===== src/rtl/thermo_ramp.sv =====
`default_nettype none
// ============================================================================
//  Module   : thermo_ramp
//  Purpose  : Thermometer-code LED ramp. On a start strobe the lit count
//             (level) walks one step every STEP_CYCLES clocks towards the
//             requested target, then pulses done for one cycle.
//  Ports    : clk    - single clock, rising edge
//             rst_n  - synchronous active-low reset
//             start  - request strobe, sampled every edge
//             target - requested level (clamped to N_LEDS), used when start=1
//             leds   - thermometer code: leds[i] = (i < level)
//             level  - current lit count
//             busy   - ramp in progress
//             done   - one-cycle completion pulse
//  Options  : THERMO_RAMP_AUTO_RETURN_EN - after an upward ramp reaches a
//             non-zero target, ramp straight back down to 0 before done.
//  Revision : 1.0 - initial release
// ============================================================================
module thermo_ramp #(
    parameter  int N_LEDS      = 16,
    parameter  int STEP_CYCLES = 4,
    localparam int LVL_W       = $clog2(N_LEDS + 1)
) (
    input  logic             clk,
    input  logic             rst_n,
    input  logic             start,
    input  logic [LVL_W-1:0] target,
    output logic [N_LEDS-1:0] leds,
    output logic [LVL_W-1:0] level,
    output logic             busy,
    output logic             done
);

    localparam int PRE_W = (STEP_CYCLES > 1) ? $clog2(STEP_CYCLES) : 1;

    localparam logic [LVL_W-1:0] c_max_lvl   = LVL_W'(N_LEDS);
    localparam logic [PRE_W-1:0] c_presc_max = PRE_W'(STEP_CYCLES - 1);

    localparam logic [1:0] c_st_idle = 2'd0;
    localparam logic [1:0] c_st_up   = 2'd1;
    localparam logic [1:0] c_st_down = 2'd2;

    logic [1:0]        r_state, w_state_nxt;
    logic [LVL_W-1:0]  r_level, w_level_nxt;
    logic [LVL_W-1:0]  r_tgt,   w_tgt_nxt;
    logic [PRE_W-1:0]  r_presc, w_presc_nxt;
    logic [N_LEDS-1:0] r_leds,  w_leds_nxt;
    logic              r_busy,  w_busy_nxt;
    logic              r_done,  w_done_nxt;

    logic [LVL_W-1:0]  w_tgt_in;
    logic [LVL_W-1:0]  w_lvl_step;
    logic              w_step;

    assign w_tgt_in = (target > c_max_lvl) ? c_max_lvl : target;
    assign w_step   = (r_presc == c_presc_max);

    always_comb begin
        w_state_nxt = r_state;
        w_level_nxt = r_level;
        w_tgt_nxt   = r_tgt;
        w_presc_nxt = r_presc;
        w_busy_nxt  = r_busy;
        w_done_nxt  = 1'b0;
        w_lvl_step  = r_level;

        // Saturating step; the direction invariants already keep level in
        // range, the guards make that independent of them.
        if (r_state == c_st_up) begin
            if (r_level != c_max_lvl) w_lvl_step = r_level + LVL_W'(1);
        end else if (r_state == c_st_down) begin
            if (r_level != '0) w_lvl_step = r_level - LVL_W'(1);
        end

        if (start) begin
            // A start on a step edge wins: direction uses the pre-step level.
            w_tgt_nxt   = w_tgt_in;
            w_presc_nxt = '0;
            if (w_tgt_in > r_level) begin
                w_state_nxt = c_st_up;
                w_busy_nxt  = 1'b1;
            end else if (w_tgt_in < r_level) begin
                w_state_nxt = c_st_down;
                w_busy_nxt  = 1'b1;
            end else begin
                w_state_nxt = c_st_idle;
                w_busy_nxt  = 1'b0;
                w_done_nxt  = 1'b1;
            end
        end else if (r_state != c_st_idle) begin
            if (w_step) begin
                w_presc_nxt = '0;
                w_level_nxt = w_lvl_step;
                if (w_lvl_step == r_tgt) begin
`ifdef THERMO_RAMP_AUTO_RETURN_EN
                    if ((r_state == c_st_up) && (r_tgt != '0)) begin
                        w_state_nxt = c_st_down;
                        w_tgt_nxt   = '0;
                    end else begin
                        w_state_nxt = c_st_idle;
                        w_busy_nxt  = 1'b0;
                        w_done_nxt  = 1'b1;
                    end
`else
                    w_state_nxt = c_st_idle;
                    w_busy_nxt  = 1'b0;
                    w_done_nxt  = 1'b1;
`endif
                end
            end else begin
                w_presc_nxt = r_presc + PRE_W'(1);
            end
        end
    end

    // LEDs are decoded from the next level and registered alongside it so
    // leds and level always change on the same edge.
    for (genvar gi = 0; gi < N_LEDS; gi++) begin : g_leds
        assign w_leds_nxt[gi] = (w_level_nxt > LVL_W'(gi));
    end

    always_ff @(posedge clk) begin
        if (!rst_n) begin
            r_state <= c_st_idle;
            r_level <= '0;
            r_tgt   <= '0;
            r_presc <= '0;
            r_leds  <= '0;
            r_busy  <= 1'b0;
            r_done  <= 1'b0;
        end else begin
            r_state <= w_state_nxt;
            r_level <= w_level_nxt;
            r_tgt   <= w_tgt_nxt;
            r_presc <= w_presc_nxt;
            r_leds  <= w_leds_nxt;
            r_busy  <= w_busy_nxt;
            r_done  <= w_done_nxt;
        end
    end

    assign leds  = r_leds;
    assign level = r_level;
    assign busy  = r_busy;
    assign done  = r_done;

endmodule
`default_nettype wire


===== config.mk =====
export PLATFORM = asap7
export DESIGN_NAME = thermo_ramp
export DESIGN_NICKNAME = d
export VERILOG_FILES = /design/src/rtl/thermo_ramp.sv
export SDC_FILE = /design/constraint.sdc
export NUM_CORES = 1
export LEC_CHECK = 0
export BUFFER_PORTS_ARGS = -buffer_cell BUFx4_ASAP7_75t_R
export CAP_MARGIN = 20
export CORE_ASPECT_RATIO = 0.9
export CORE_UTILIZATION = 35
export CORNER = TC
export DETAILED_ROUTE_END_ITERATION = 7
export HOLD_SLACK_MARGIN = 10.0
export PLACE_DENSITY_LB_ADDON = 0.1
export SLEW_MARGIN = 20
export SYNTH_ARGS = -nofsm -noshare
export SYNTH_HDL_FRONTEND = slang
export SYNTH_SLANG_ARGS = --single-unit

===== constraint.sdc =====
# times in ps, capacitances in fF
create_clock -name clk -period 290 [get_ports clk]
set_input_delay 29 -clock clk [delete_from_list [all_inputs] [get_ports clk]]
set_output_delay 29 -clock clk [all_outputs]
set_load 5 [all_outputs]

After elaboration in Yosys (flattened, before gate mapping)
Index checks and enable logic that the tools add are counted.
Widths: inputs -> output; s select.
Storage, ports and cells
  flip-flop bits (word level): 32
  word-level logic and storage cells: 69
Operators by class
  $add $sub $neg: 3
  $lt $le $gt $ge: 19
  equal/unequal tests: 5
  muxes and demuxes: 27
  bitwise operators: 1
  reductions and logical operators: 7
Operators with widths (number)
  $gt 5x4->1 const B: 8
  $mux 5: 8
  $gt 5x3->1 const B: 4
  $mux 2: 7
  $mux 1: 12
  $gt 5x1->1 const B: 2
  $gt 5x2->1 const B: 2
  $reduce_bool 2->1: 4
  $add 5x1->5 const B: 1
  $eq 5x5->1: 1
  $gt 5x5->1: 1
  $gt 5x5->1 const B: 1
  $lt 5x5->1: 1
  $ne 5x5->1 const B: 1
  $reduce_bool 5->1: 1
  $sub 5x1->5 const B: 1
  $eq 2x2->1 const B: 2
  $reduce_and 3->1: 1
  $add 2x1->2 const B: 1
  $eq 2x1->1 const B: 1
  $reduce_or 2->1: 1
  $not 1->1: 1

Logic depth before layout (Yosys ltp)
Gate-level depths: netlist (run 1).
  depth after elaboration: 9
  gate-level depth with buffers: 8

Worst setup path before layout (run 1)
OpenSTA, ideal clock, no wires.
  path kind: reg2reg
  start point: register r_level[1], in the netlist level[1]
  end point: register r_done, in the netlist done
  arrival time: 301.1 ps
  required time: 272.6 ps
  path slack: -28.5 ps
  stages on the path, launching flop included: 9
  path buffers: 1
  period minus slack after synthesis: 318.5 ps
  cells stage by stage: DFFHQNx1 -> BUFx6f -> OR3x1 -> AND2x2 -> OR5x1 -> XOR2x2 -> OR4x2 -> NOR3x1 -> AO21x2
Between the ends
  cells in the longest elaborated chain, start to end: 9
  elaborated cells on any way between the ends: 17
RTL lines
  from (decl): line 44  | logic [LVL_W-1:0] r_level, w_level_nxt;
  from (signal assigned): line 133  | r_level <= w_level_nxt;
  $sub 5x1->5 or $reduce_bool 5->1 (tied branches): line 72  | if (r_level != '0) w_lvl_step = r_level - LVL_W'(1);
  $mux 5: line 72
  $mux 5: line 71  | end else if (r_state == c_st_down) begin
  $mux 5: line 69  | if (r_state == c_st_up) begin
  $eq 5x5->1: line 94  | if (w_lvl_step == r_tgt) begin
  $mux 1: line 94
  $mux 1: line 91  | if (w_step) begin
  $mux 1: line 90  | end else if (r_state != c_st_idle) begin
  $mux 1 *: line 75  | if (start) begin
  to (signal assigned): line 138  | r_done <= w_done_nxt;
  to (decl): line 49  | logic r_done, w_done_nxt;
Mark *: on every way between the ends. The rest lies on a longest branch, timed or not.
A chain may end at the register's enable or synchronous reset.

Worst setup path in the final report (run 1)
  start point: register r_level[0], in the netlist level[0]
  end point: register r_done, in the netlist done
Same word-level chain as after synthesis.

==> results of run 1 <==
## logic make-up after synthesis
group                     share of synthesized area
DFF                                          0.3364
xor gates and xnor gates                    0.05372
AOI/OAI and AO/OA                            0.2398
buffers and inverters                       0.09387
and+or+nand+nor                              0.2762
## synthesized netlist by cell type, drive strengths merged (3+ instances only)
| master | n | area [sq um] |
|---|---|---|
| AOI21 | 10 | 1.166 |
| INV | 32 | 1.429 |
| OAI21 | 5 | 0.5832 |
| OR3 | 11 | 0.9623 |
| BUF | 13 | 1.094 |
| DFFHQN | 31 | 9.040 |
| OR2 | 4 | 0.3499 |
| AO21 | 11 | 0.9769 |
| OA21 | 11 | 1.123 |
| NAND2 | 6 | 0.5249 |
| XNOR2 | 5 | 0.8019 |
| AOI211 | 3 | 0.5249 |
| AND2 | 22 | 1.983 |
| AND4 | 8 | 0.8165 |
| NOR3 | 5 | 0.8019 |
| AND3 | 13 | 1.137 |
| AO22 | 6 | 0.7873 |
| OR4 | 3 | 0.3208 |
| XOR2 | 4 | 0.6415 |
| OA211 | 5 | 0.5832 |
## power groups by stage
stage	sequential (mW)	combinational, mW	clock [mW]
6_report	0.131	0.0476	0.0646
5_1_grt	0.131	0.0498	0.0708
4_1_cts	0.131	0.0475	0.0669
3_5_place_dp	0.137	0.0472	0
3_3_place_gp	0.137	0.0474	0
2_1_floorplan	0.136	0.0341	0
## worst max-delay path: stages, from the launching register on
cell and delay (ps):
DFFHQNx1 74, AND4x1 47, AND4x1 42, OR5x1 25
XOR2x2 27, OR4x2 56, NOR3x1 14, AO21x2 22
## layout by cell type (no fill, tap or decap), types with 6 or more instances in the layout
master | synthesis | layout
AND4x1 | 8 | 8
BUFx2 | 7 | 6
AND2x2 | 21 | 20
NAND2x1 | 6 | 6
AOI21x1 | 10 | 10
OR3x1 | 11 | 11
AO21x1 | 10 | 10
INVx1 | 30 | 29
DFFHQNx1 | 31 | 31
BUFx4 | 0 | 30
OA21x2 | 11 | 11
BUFx3 | 5 | 34
AND3x1 | 13 | 13
## path summary, 6_finish.rpt
check                                           start                       to  slack, ps  depth (start not counted)
worst max-delay path              level[0]$_SDFF_PN0_          done$_SDFF_PN0_        -29                          7
worst min register to register  r_tgt[4]$_SDFFE_PN0P_    r_tgt[4]$_SDFFE_PN0P_         64                          1
worst min-delay path                            start  r_state[0]$_SDFFE_PN0P_         15                          3
worst max register to register    level[0]$_SDFF_PN0_          done$_SDFF_PN0_        -29                          7
## stage by stage
step	instances	TNS (ps)	utilization
3_5_place_dp	330	-323.6	0.4541
5_1_grt	341	-404.6	0.4704
2_1_floorplan	218	-221.8	-
3_3_place_gp	330	-300.4	0.4541
4_1_cts	339	-273.6	0.4661
6_report	341	-242.3	0.4704
## registers in the layout (all words and copies together) (netlist names)
signal and flops:
r_presc 2, r_tgt 5, r_state 2, done 1, leds 15, busy 1, level 5
## repair_timing
item,CTS,global route
setup buffers,2,3
gates resized for setup,5,3
pin swaps,7,6
setup endpoints to repair,19,20
## cell type report
class / count / area, sq um / share of cell area
clock buffers: 6 / 0.4374 / 0.01251
clock inverters: 1 / 0.07290 / 0.002084
inverters: 32 / 1.443 / 0.04127
multi-input cells: 142 / 15.47 / 0.4423
flip-flops and latches: 31 / 9.040 / 0.2584
well taps: 60 / 1.750 / 0.05002
repair buffers: 69 / 6.765 / 0.1934
## metal layers
metal	vias to the layer above	track usage	part of all wire
M7	-	0	0
M6	0	0	0
M5	0	0.02161	0.032
M4	26	0.01942	0.055
M3	82	0.1050	0.43
M2	1133	0.1616	0.48
M1	869	-	-
==> impl_metrics.env, run 1 <==
export IMPL_fp_coreArea_sq_um=74.36
export IMPL_slew_headroom=0.7426
export IMPL_violations="negative setup slack"
export IMPL_final_layout_size_suffix_gt1_frac=0.4769
export IMPL_seq_area_frac_synth=0.3364
export IMPL_seqPwrFrac=0.539
export IMPL_grt_max_degree=33
export IMPL_async_reset_ff_frac=0
export IMPL_numPortBuffers=30
export IMPL_drtIter0Drc=52
export IMPL_diodes=0
export IMPL_via_count=2110
export IMPL_grt_pass1_vias=1952
export IMPL_path_max_fanout=5
export IMPL_start_util=0.3614
export IMPL_die_width_um=11.24
export IMPL_synthCells=218
export IMPL_grtUsageTotal=0.06250
export IMPL_ant_nets=0
export IMPL_critPathRequiredTime_ps=329
export IMPL_power_density_nw_per_um2=6960
export IMPL_tightest_slew_ps=82.38
export IMPL_ys_ff_latch=31
export IMPL_crit_arrival_ps=358
export IMPL_die_height_um=10.31
export IMPL_dieArea_sq_um=115.9
export IMPL_avgSynthCellArea_sq_um=0.1233
export IMPL_crit_path_start_kind="register"
export IMPL_m2_length_um=267
export IMPL_dp_hpwl_um=434.1
export IMPL_syn_area_sq_um=26.87
export IMPL_hold_viol=0
export IMPL_critPathCaptureType="register"
export IMPL_yosys_warnings=1
export IMPL_via_per_inst=6.188
export IMPL_cts_tree="done"
export IMPL_nFillCells=388
export IMPL_leakage_nw=40.09
export IMPL_globalplace_congestion=0.5522
export IMPL_power_internal_mw=0.1745
export IMPL_hold_ws_ps=15.08
export IMPL_insertion_delay_ps=50
export IMPL_drt_wl_total_um=559
export IMPL_max_freq_ghz=3.134
export IMPL_ir_drop_v=0.001883
export IMPL_placed_cell_area_sq_um=33.77
export IMPL_place_ws_ps=-29.58
export IMPL_synth_ff_type="DFFHQNx1"
export IMPL_yosysUniqueCellTypes=33
export IMPL_finalSetupViolations=18
export IMPL_drt_pass1_iter_count=2
export IMPL_drv_cap=0
export IMPL_root_buffer="BUFx2"
export IMPL_p_total_mw=0.2435
export IMPL_fp_row_count=30
export IMPL_criticalPathCategory="reg2reg"
export IMPL_hold_class="in2reg"
export IMPL_timing_final_ws_setup_ps=-29.08
export IMPL_p_sw_mw=0.06887
export IMPL_cts_max_level=2
export IMPL_cts_made_buffers=5
export IMPL_post_route_period_util=1.100
export IMPL_fin_nets=289
export IMPL_clockBufferDepth=2
export IMPL_drc=0
export IMPL_status="finished with violations"
export IMPL_comb_power_share=0.195
export IMPL_min_period_ps=319.1
export IMPL_syn_to_final_growth_pct=30.17
export IMPL_finClkSkew_ps=4.049
export IMPL_synth_nets=226
export IMPL_swShare=0.2829
export IMPL_boundaryPins=31
export IMPL_path_clk_slew_ps=29
export IMPL_slew_violations=0
export IMPL_grt_pass1_wl_um=930
export IMPL_overflow=0
export IMPL_cts_hold_buffers_added=0
export IMPL_wl_per_cell_um=1.639
export IMPL_grt_setup_unrepaired="yes"
export IMPL_wl_m4_um=31
export IMPL_wl_m3_um=242
export IMPL_final_area_sq_um=34.98
export IMPL_clock_sinks=31
export IMPL_p_clk_frac=0.265
Note: power is estimated with default switching activity, not from simulation.
==> run 2: changes to the inputs <==
--- a/config.mk
+++ b/config.mk
@@ -5,10 +5,13 @@
 export SDC_FILE = /design/constraint.sdc
 export NUM_CORES = 1
 export LEC_CHECK = 0
+export ABC_CLOCK_PERIOD_IN_PS = 290
 export BUFFER_PORTS_ARGS = -buffer_cell BUFx4_ASAP7_75t_R
 export CAP_MARGIN = 20
+export CELL_PAD_IN_SITES_DETAIL_PLACEMENT = 2
+export CELL_PAD_IN_SITES_GLOBAL_PLACEMENT = 2
 export CORE_ASPECT_RATIO = 0.9
-export CORE_UTILIZATION = 35
+export CORE_UTILIZATION = 33
 export CORNER = TC
 export DETAILED_ROUTE_END_ITERATION = 7
 export HOLD_SLACK_MARGIN = 10.0
==> run 2 against run 1 <==
The flow still finishes with violations (negative setup slack). Critical path depth did not move. Clock-buffer cell count rose by 2. Sequential share of layout area fell by 0.50 points. First-iteration DRC count fell by 79%. Maximum frequency barely moved. Worst hold slack got worse by 1.2 ps. Clock skew rose by 0.53 ps. Sequential power barely moved. Utilization fell by 2.0 points. Critical path type unchanged. Highest routed layer unchanged.
==> impl_metrics.env, run 2 (synthesis results as in run 1) <==
export IMPL_status="finished with violations"
export IMPL_violations="negative setup slack"
export IMPL_grt_setup_unrepaired="yes"
export IMPL_seqPwrFrac=0.451
export IMPL_wl_m4_um=39
export IMPL_leakage_nw=41.21
export IMPL_hold_viol=0
export IMPL_via_per_inst=6.162
export IMPL_final_layout_size_suffix_gt1_frac=0.4876
export IMPL_cts_max_level=2
export IMPL_via_count=2126
export IMPL_cts_hold_buffers_added=0
export IMPL_clockBufferDepth=2
export IMPL_finClkSkew_ps=4.577
export IMPL_grt_max_degree=33
export IMPL_grt_pass1_wl_um=1044
export IMPL_tightest_slew_ps=99.59
export IMPL_start_util=0.3397
export IMPL_layout_commonest_cell="BUFx3"
export IMPL_placed_cells=329
export IMPL_critPathCaptureType="register"
export IMPL_critPathRequiredTime_ps=330
export IMPL_numPortBuffers=30
export IMPL_nFillCells=528
export IMPL_final_cells=345
export IMPL_drtIter0Drc=11
export IMPL_globalplace_congestion=0.5321
export IMPL_fp_row_count=31
export IMPL_fp_coreArea_sq_um=79.10
export IMPL_die_height_um=10.56
export IMPL_swShare=0.2548
export IMPL_crit_arrival_ps=359
export IMPL_diodes=0
export IMPL_drc=0
export IMPL_path_max_fanout=5
export IMPL_dieArea_sq_um=121.6
export IMPL_use_m3=0.1259
export IMPL_timing_final_ws_setup_ps=-29.11
export IMPL_use_m2=0.1651
export IMPL_insertion_delay_ps=51
export IMPL_post_route_period_util=1.100
export IMPL_p_sw_mw=0.07380
export IMPL_path_clk_slew_ps=32
export IMPL_power_density_nw_per_um2=8120
export IMPL_syn_to_final_growth_pct=32.72
export IMPL_dp_hpwl_um=489.9
export IMPL_cts_tree="done"
export IMPL_die_width_um=11.51
export IMPL_final_cell_mix="BUFx3 (36), DFFHQNx1 (31), BUFx4 (30)"
export IMPL_comb_power_share=0.168
export IMPL_overflow=0
export IMPL_max_freq_ghz=3.134
export IMPL_slew_headroom=0.6888
export IMPL_clock_sinks=31
export IMPL_finalSetupViolations=18
export IMPL_grt_use_m4=0.01891
export IMPL_final_area_sq_um=35.66
export IMPL_top_usage_layer="M2"
export IMPL_wl_per_cell_um=1.858
export IMPL_largest_register_ff_count=15
export IMPL_hold_ws_ps=13.93
export IMPL_drt_pass1_iter_count=2
export IMPL_ant_nets=0
export IMPL_boundaryPins=31
export IMPL_drt_wl_total_um=641
export IMPL_p_clk_frac=0.381
export IMPL_min_period_ps=319.1
export IMPL_wl_m3_um=279
export IMPL_grtUsageTotal=0.06759
export IMPL_cts_made_buffers=5
export IMPL_hold_class="in2reg"
export IMPL_root_buffer="BUFx2"
export IMPL_m2_length_um=305
export IMPL_ir_drop_v=0.002021
export IMPL_fin_nets=290
export IMPL_power_internal_mw=0.2158
export IMPL_drv_cap=0
export IMPL_crit_path_start_kind="register"
export IMPL_placed_cell_area_sq_um=33.56
export IMPL_slew_violations=0
export IMPL_grt_pass1_vias=2126
export IMPL_criticalPathCategory="reg2reg"
## run 2: per-stage QoR
stage | setup WS [ps] | setup TNS, ps | util | total power, mW
floorplan | -23.90 | -221.8 | - | 0.1705
global placement | -30.97 | -303.5 | 0.4243 | 0.1836
detailed placement | -35.51 | -346.7 | 0.4243 | 0.1838
CTS | -26.54 | -257.4 | 0.4468 | 0.2908
global route | -36.07 | -509.5 | 0.4509 | 0.2971
finish | -29.11 | -314.3 | 0.4509 | 0.2896
## run 2: final cells by class
| type | count | area [sq um] | area share |
|---|---|---|---|
| clock buffer | 8 | 1.035 | 0.02903 |
| multi-input combinational | 142 | 15.53 | 0.4354 |
| sequential | 31 | 9.040 | 0.2535 |
| timing repair buffer | 70 | 6.794 | 0.1905 |
| inverter | 32 | 1.458 | 0.04088 |
| tap | 62 | 1.808 | 0.05069 |
## run 2: what timing repair did
item,in CTS,in global routing
setup buffers,6,2
resized for setup,4,4
endpoints found under the setup margin,19,20
pin swaps,13,3
## run 2: path summary, 6_finish.rpt
path / startpoint / endpoint / slack, ps / cells after the start
setup reg to reg: level[0]$_SDFF_PN0_ / done$_SDFF_PN0_ / -29 / 7
hold reg to reg: r_tgt[4]$_SDFFE_PN0P_ / r_tgt[4]$_SDFFE_PN0P_ / 64 / 1
setup / recovery: level[0]$_SDFF_PN0_ / done$_SDFF_PN0_ / -29 / 7
hold / removal: start / r_state[1]$_SDFFE_PN0P_ / 14 / 3
## run 2: power by group through the flow
stage	clock network (mW)	logic (mW)	registers (mW)
after floorplan	0	0.0341	0.136
after global placement	0	0.0473	0.136
after detailed placement	0	0.0475	0.136
final	0.110	0.0487	0.131
after global routing	0.115	0.0510	0.131
after CTS	0.112	0.0477	0.131
## run 2: metal layers
layer,vias up,part of all wire
M7,-,0
M6,0,0
M2,1142,0.48
M3,89,0.44
M1,872,-
M5,0,0.027
M4,23,0.061
## run 2: worst max-delay path, stage by stage (launching register included)
cell and delay, ps:
DFFHQNx1 75, AND4x2 50, AND4x1 38, OR5x1 25, XOR2x2 28, OR4x2 54, NOR3x1 15, AO21x2 22
==> run 3: changes to the inputs <==
--- a/config.mk
+++ b/config.mk
@@ -5,13 +5,14 @@
 export SDC_FILE = /design/constraint.sdc
 export NUM_CORES = 1
 export LEC_CHECK = 0
-export ABC_CLOCK_PERIOD_IN_PS = 290
+export ABC_AREA = 1
+export ABC_CLOCK_PERIOD_IN_PS = 360
 export BUFFER_PORTS_ARGS = -buffer_cell BUFx4_ASAP7_75t_R
 export CAP_MARGIN = 20
 export CELL_PAD_IN_SITES_DETAIL_PLACEMENT = 2
 export CELL_PAD_IN_SITES_GLOBAL_PLACEMENT = 2
 export CORE_ASPECT_RATIO = 0.9
-export CORE_UTILIZATION = 33
+export CORE_UTILIZATION = 37
 export CORNER = TC
 export DETAILED_ROUTE_END_ITERATION = 7
 export HOLD_SLACK_MARGIN = 10.0
==> constraint.sdc (replaced) <==
# times in ps, capacitances in fF
create_clock -name clk -period 360 [get_ports clk]
set_input_delay 36 -clock clk [delete_from_list [all_inputs] [get_ports clk]]
set_output_delay 36 -clock clk [all_outputs]
set_load 5 [all_outputs]
==> run 3 against run 2 <==
The run now ends clean. Register-to-register slack better by 46 ps. Non-clock buffer count is 34 lower. Sequential share of layout area is 2.0 points higher. Setup slack better by 46 ps. Cell count is 4.9% lower. Worst hold slack worse by 0.76 ps. Total power is 31% lower. Global-route usage hardly changed. Critical path type unchanged. Largest cell class unchanged. Largest power group unchanged.
==> impl_metrics.env, run 3 <==
export IMPL_status="finished clean"
export IMPL_seq_area_sq_um=9.054
export IMPL_fp_row_count=30
export IMPL_synth_nets=241
export IMPL_p_sw_mw=0.05584
export IMPL_cts_max_level=2
export IMPL_final_cell_mix="INVx1 (36), DFFHQNx1 (30), BUFx4 (30)"
export IMPL_slew_headroom=0.7287
export IMPL_comb_power_share=0.130
export IMPL_cp_depth=10
export IMPL_grt_max_degree=11
export IMPL_fin_nets=275
export IMPL_hold_ws_ps=13.17
export IMPL_final_cells=328
export IMPL_finClkSkew_ps=5.981
export IMPL_drv_cap=0
export IMPL_cts_tree="done"
export IMPL_path_clk_slew_ps=34
export IMPL_path_max_fanout=6
export IMPL_slew_violations=0
export IMPL_crit_end="leds[2]$_SDFF_PN0_"
export IMPL_timing_rr_end="leds[2]$_SDFF_PN0_"
export IMPL_critical_path_startpoint="r_state[1]$_SDFFE_PN0P_"
export IMPL_insertion_delay_ps=53
export IMPL_dieArea_sq_um=114.9
export IMPL_overflow=0
export IMPL_cpLargestDelayFamily="flip-flops"
export IMPL_drt_wl_total_um=593
export IMPL_numPortBuffers=30
export IMPL_grtUsageTotal=0.06726
export IMPL_max_freq_ghz=2.911
export IMPL_syn_to_final_growth_pct=17.64
export IMPL_placed_cells=319
export IMPL_start_util=0.3803
export IMPL_seqPwrFrac=0.523
export IMPL_final_layout_size_suffix_gt1_frac=0.3433
export IMPL_drtIter0Drc=18
export IMPL_synth_top_area_share=0.3216
export IMPL_hold_viol=0
export IMPL_syn_area_sq_um=28.11
export IMPL_synth_ff_type="DFFHQNx1"
export IMPL_drt_pass1_iter_count=3
export IMPL_clock_sinks=31
export IMPL_leakage_nw=33.47
export IMPL_root_buffer="BUFx2"
export IMPL_ir_drop_v=0.001392
export IMPL_synth_top_area_cell="DFFHQNx1"
export IMPL_swShare=0.2775
export IMPL_crit_top_cell="OAI21x1"
export IMPL_via_count=1971
export IMPL_multi_input_area_sq_um=15.47
export IMPL_ys_ff_latch=31
export IMPL_worst_path_buf_inv=3
export IMPL_globalplace_congestion=0.5308
export IMPL_dp_hpwl_um=497.2
export IMPL_criticalPathCategory="reg2reg"
export IMPL_synth_area_leaders="DFFHQNx1 (32%), NAND2x1 (7.5%), AOI21x1 (7.1%)"
export IMPL_power_internal_mw=0.1453
export IMPL_ant_nets=0
export IMPL_p_clk_frac=0.347
export IMPL_critPathCaptureType="register"
export IMPL_p_total_mw=0.2012
export IMPL_async_reset_ff_frac=0
export IMPL_die_height_um=10.27
export IMPL_seq_area_frac_synth=0.3216
export IMPL_final_util=0.4473
export IMPL_cts_made_buffers=5
export IMPL_post_route_period_util=0.9544
export IMPL_tightest_slew_ps=86.82
export IMPL_worstPathCellList="INVx4, NOR2x2, INVx3, OAI21x1, OAI21x1, INVx1, AO21x1, NOR2x1, NAND2x1, NAND2x2"
export IMPL_crit_slowest_cell="DFFHQNx1"
export IMPL_largest_register_ff_count=15
export IMPL_reg2reg_depth=10
export IMPL_crit_arrival_ps=384
export IMPL_avgSynthCellArea_sq_um=0.1206
export IMPL_boundaryPins=31
export IMPL_clockBufferDepth=2
export IMPL_rrSetupSlack_ps=16
export IMPL_wl_per_cell_um=1.808
export IMPL_critPathRequiredTime_ps=400
export IMPL_die_width_um=11.19
export IMPL_crit_path_max_incr_delay_ps=90
export IMPL_yosysMostFrequentCell="INVx1"
export IMPL_crit_path_start_kind="register"
export IMPL_yosys_warnings=1
export IMPL_power_density_nw_per_um2=6084
export IMPL_grt_pass1_wl_um=969
export IMPL_yosysUniqueCellTypes=33
export IMPL_via_per_inst=6.009
export IMPL_min_period_ps=343.6
export IMPL_synthCells=233
export IMPL_drc=0
export IMPL_finalSetupViolations=0
export IMPL_synth_commonest_cells="INVx1 (36), DFFHQNx1 (31), NAND2x1 (24), NOR2x1 (21), AOI21x1 (17)"
export IMPL_diodes=0
export IMPL_hold_class="in2reg"
export IMPL_grt_pass1_vias=1892
export IMPL_nFillCells=507
export IMPL_layout_commonest_cell="INVx1"
export IMPL_fp_coreArea_sq_um=73.92
export IMPL_regToRegStartpoint="r_state[1]$_SDFFE_PN0P_"
==> run 3: cell count changes in the layout (fill, tap and decap cells not counted), sizes merged, moves of 7 or more <==
| cell | change |
|---|---|
| OR3 | -9 |
| AOI21 | +7 |
| OAI21 | +11 |
| BUF | -35 |
| NAND2 | +23 |
| AND4 | -8 |
| AND2 | -15 |
| NOR2 | +26 |
| OA21 | -8 |
| INV | +19 |
==> run 3: layer usage <==
| layer | GRT usage | wire, um | vias to the layer above |
|---|---|---|---|
| M6 | 0 | 0 | 0 |
| M3 | 0.1234 | 269 | 59 |
| M5 | 0.01319 | 11 | 0 |
| M4 | 0.02436 | 38 | 20 |
| M7 | 0 | 0 | - |
| M2 | 0.1675 | 273 | 1099 |
| M1 | - | - | 793 |
==> run 3: final cells by class <==
| type | instances | share of cell area |
|---|---|---|
| multi-input combinational | 143 | 0.4678 |
| sequential | 31 | 0.2738 |
| timing repair buffer | 36 | 0.1080 |
| inverter | 50 | 0.07452 |
| tap | 60 | 0.05291 |
| clock buffer | 7 | 0.02072 |
| clock inverter | 1 | 0.002205 |
==> run 3: repair_timing <==
action                                  4_1_cts  5_1_grt
hold buffers                                  0        1
endpoints found under the setup margin        0        2
resized for setup                             0        1
setup buffers                                 0        0
hold endpoints to repair                      0        1
==> run 3: how the worst min path moves through the flow <==
| stage | from | endpoint | slack [ps] | cells past startpoint |
|---|---|---|---|---|
| 3_5_place_dp | r_tgt[3]$_SDFFE_PN0P_ | r_tgt[3]$_SDFFE_PN0P_ | 67 | 2 |
| 6_report | target[1] | r_tgt[1]$_SDFFE_PN0P_ | 13 | 2 |
| 5_1_grt | target[2] | r_tgt[2]$_SDFFE_PN0P_ | 11 | 2 |
| 2_1_floorplan | target[4] | r_tgt[4]$_SDFFE_PN0P_ | 45 | 1 |
| 3_3_place_gp | r_presc[0]$_SDFFE_PP0P_ | r_presc[0]$_SDFFE_PP0P_ | 65 | 2 |
| 4_1_cts | target[4] | r_tgt[4]$_SDFFE_PN0P_ | 12 | 2 |
==> run 3: logic make-up (layout without fill, tap and decap cells) <==
| kind of cell | after synthesis | in the layout | share of synthesized area |
|---|---|---|---|
| xor gates and xnor gates | 4 | 4 | 0.02282 |
| DFF | 31 | 31 | 0.3216 |
| and+or+nand+nor | 83 | 83 | 0.3045 |
| AOI/OAI and AO/OA | 56 | 56 | 0.2230 |
| buffers and inverters | 59 | 94 | 0.1281 |
==> run 3: power by group through the flow <==
stage / Combinational [mW] / Sequential, mW / Clock, mW
floorplan: 0.0203 / 0.109 / 0
detailed placement: 0.0263 / 0.110 / 0
CTS: 0.0263 / 0.105 / 0.0709
finish: 0.0262 / 0.105 / 0.0699
global route: 0.0277 / 0.105 / 0.0742
global placement: 0.0262 / 0.110 / 0
==> run 3: metrics by stage <==
| step | worst slack (ps) | area [sq um] | setup TNS [ps] |
|---|---|---|---|
| 6_report | 16.42 | 33.07 | 0 |
| 5_1_grt | -0.2331 | 33.07 | -0.2331 |
| 4_1_cts | 12.94 | 32.98 | 0 |
| 3_5_place_dp | 15.62 | 32.22 | 0 |
| 3_3_place_gp | 14.93 | 32.22 | 0 |
| 2_1_floorplan | 47.11 | 28.11 | 0 |
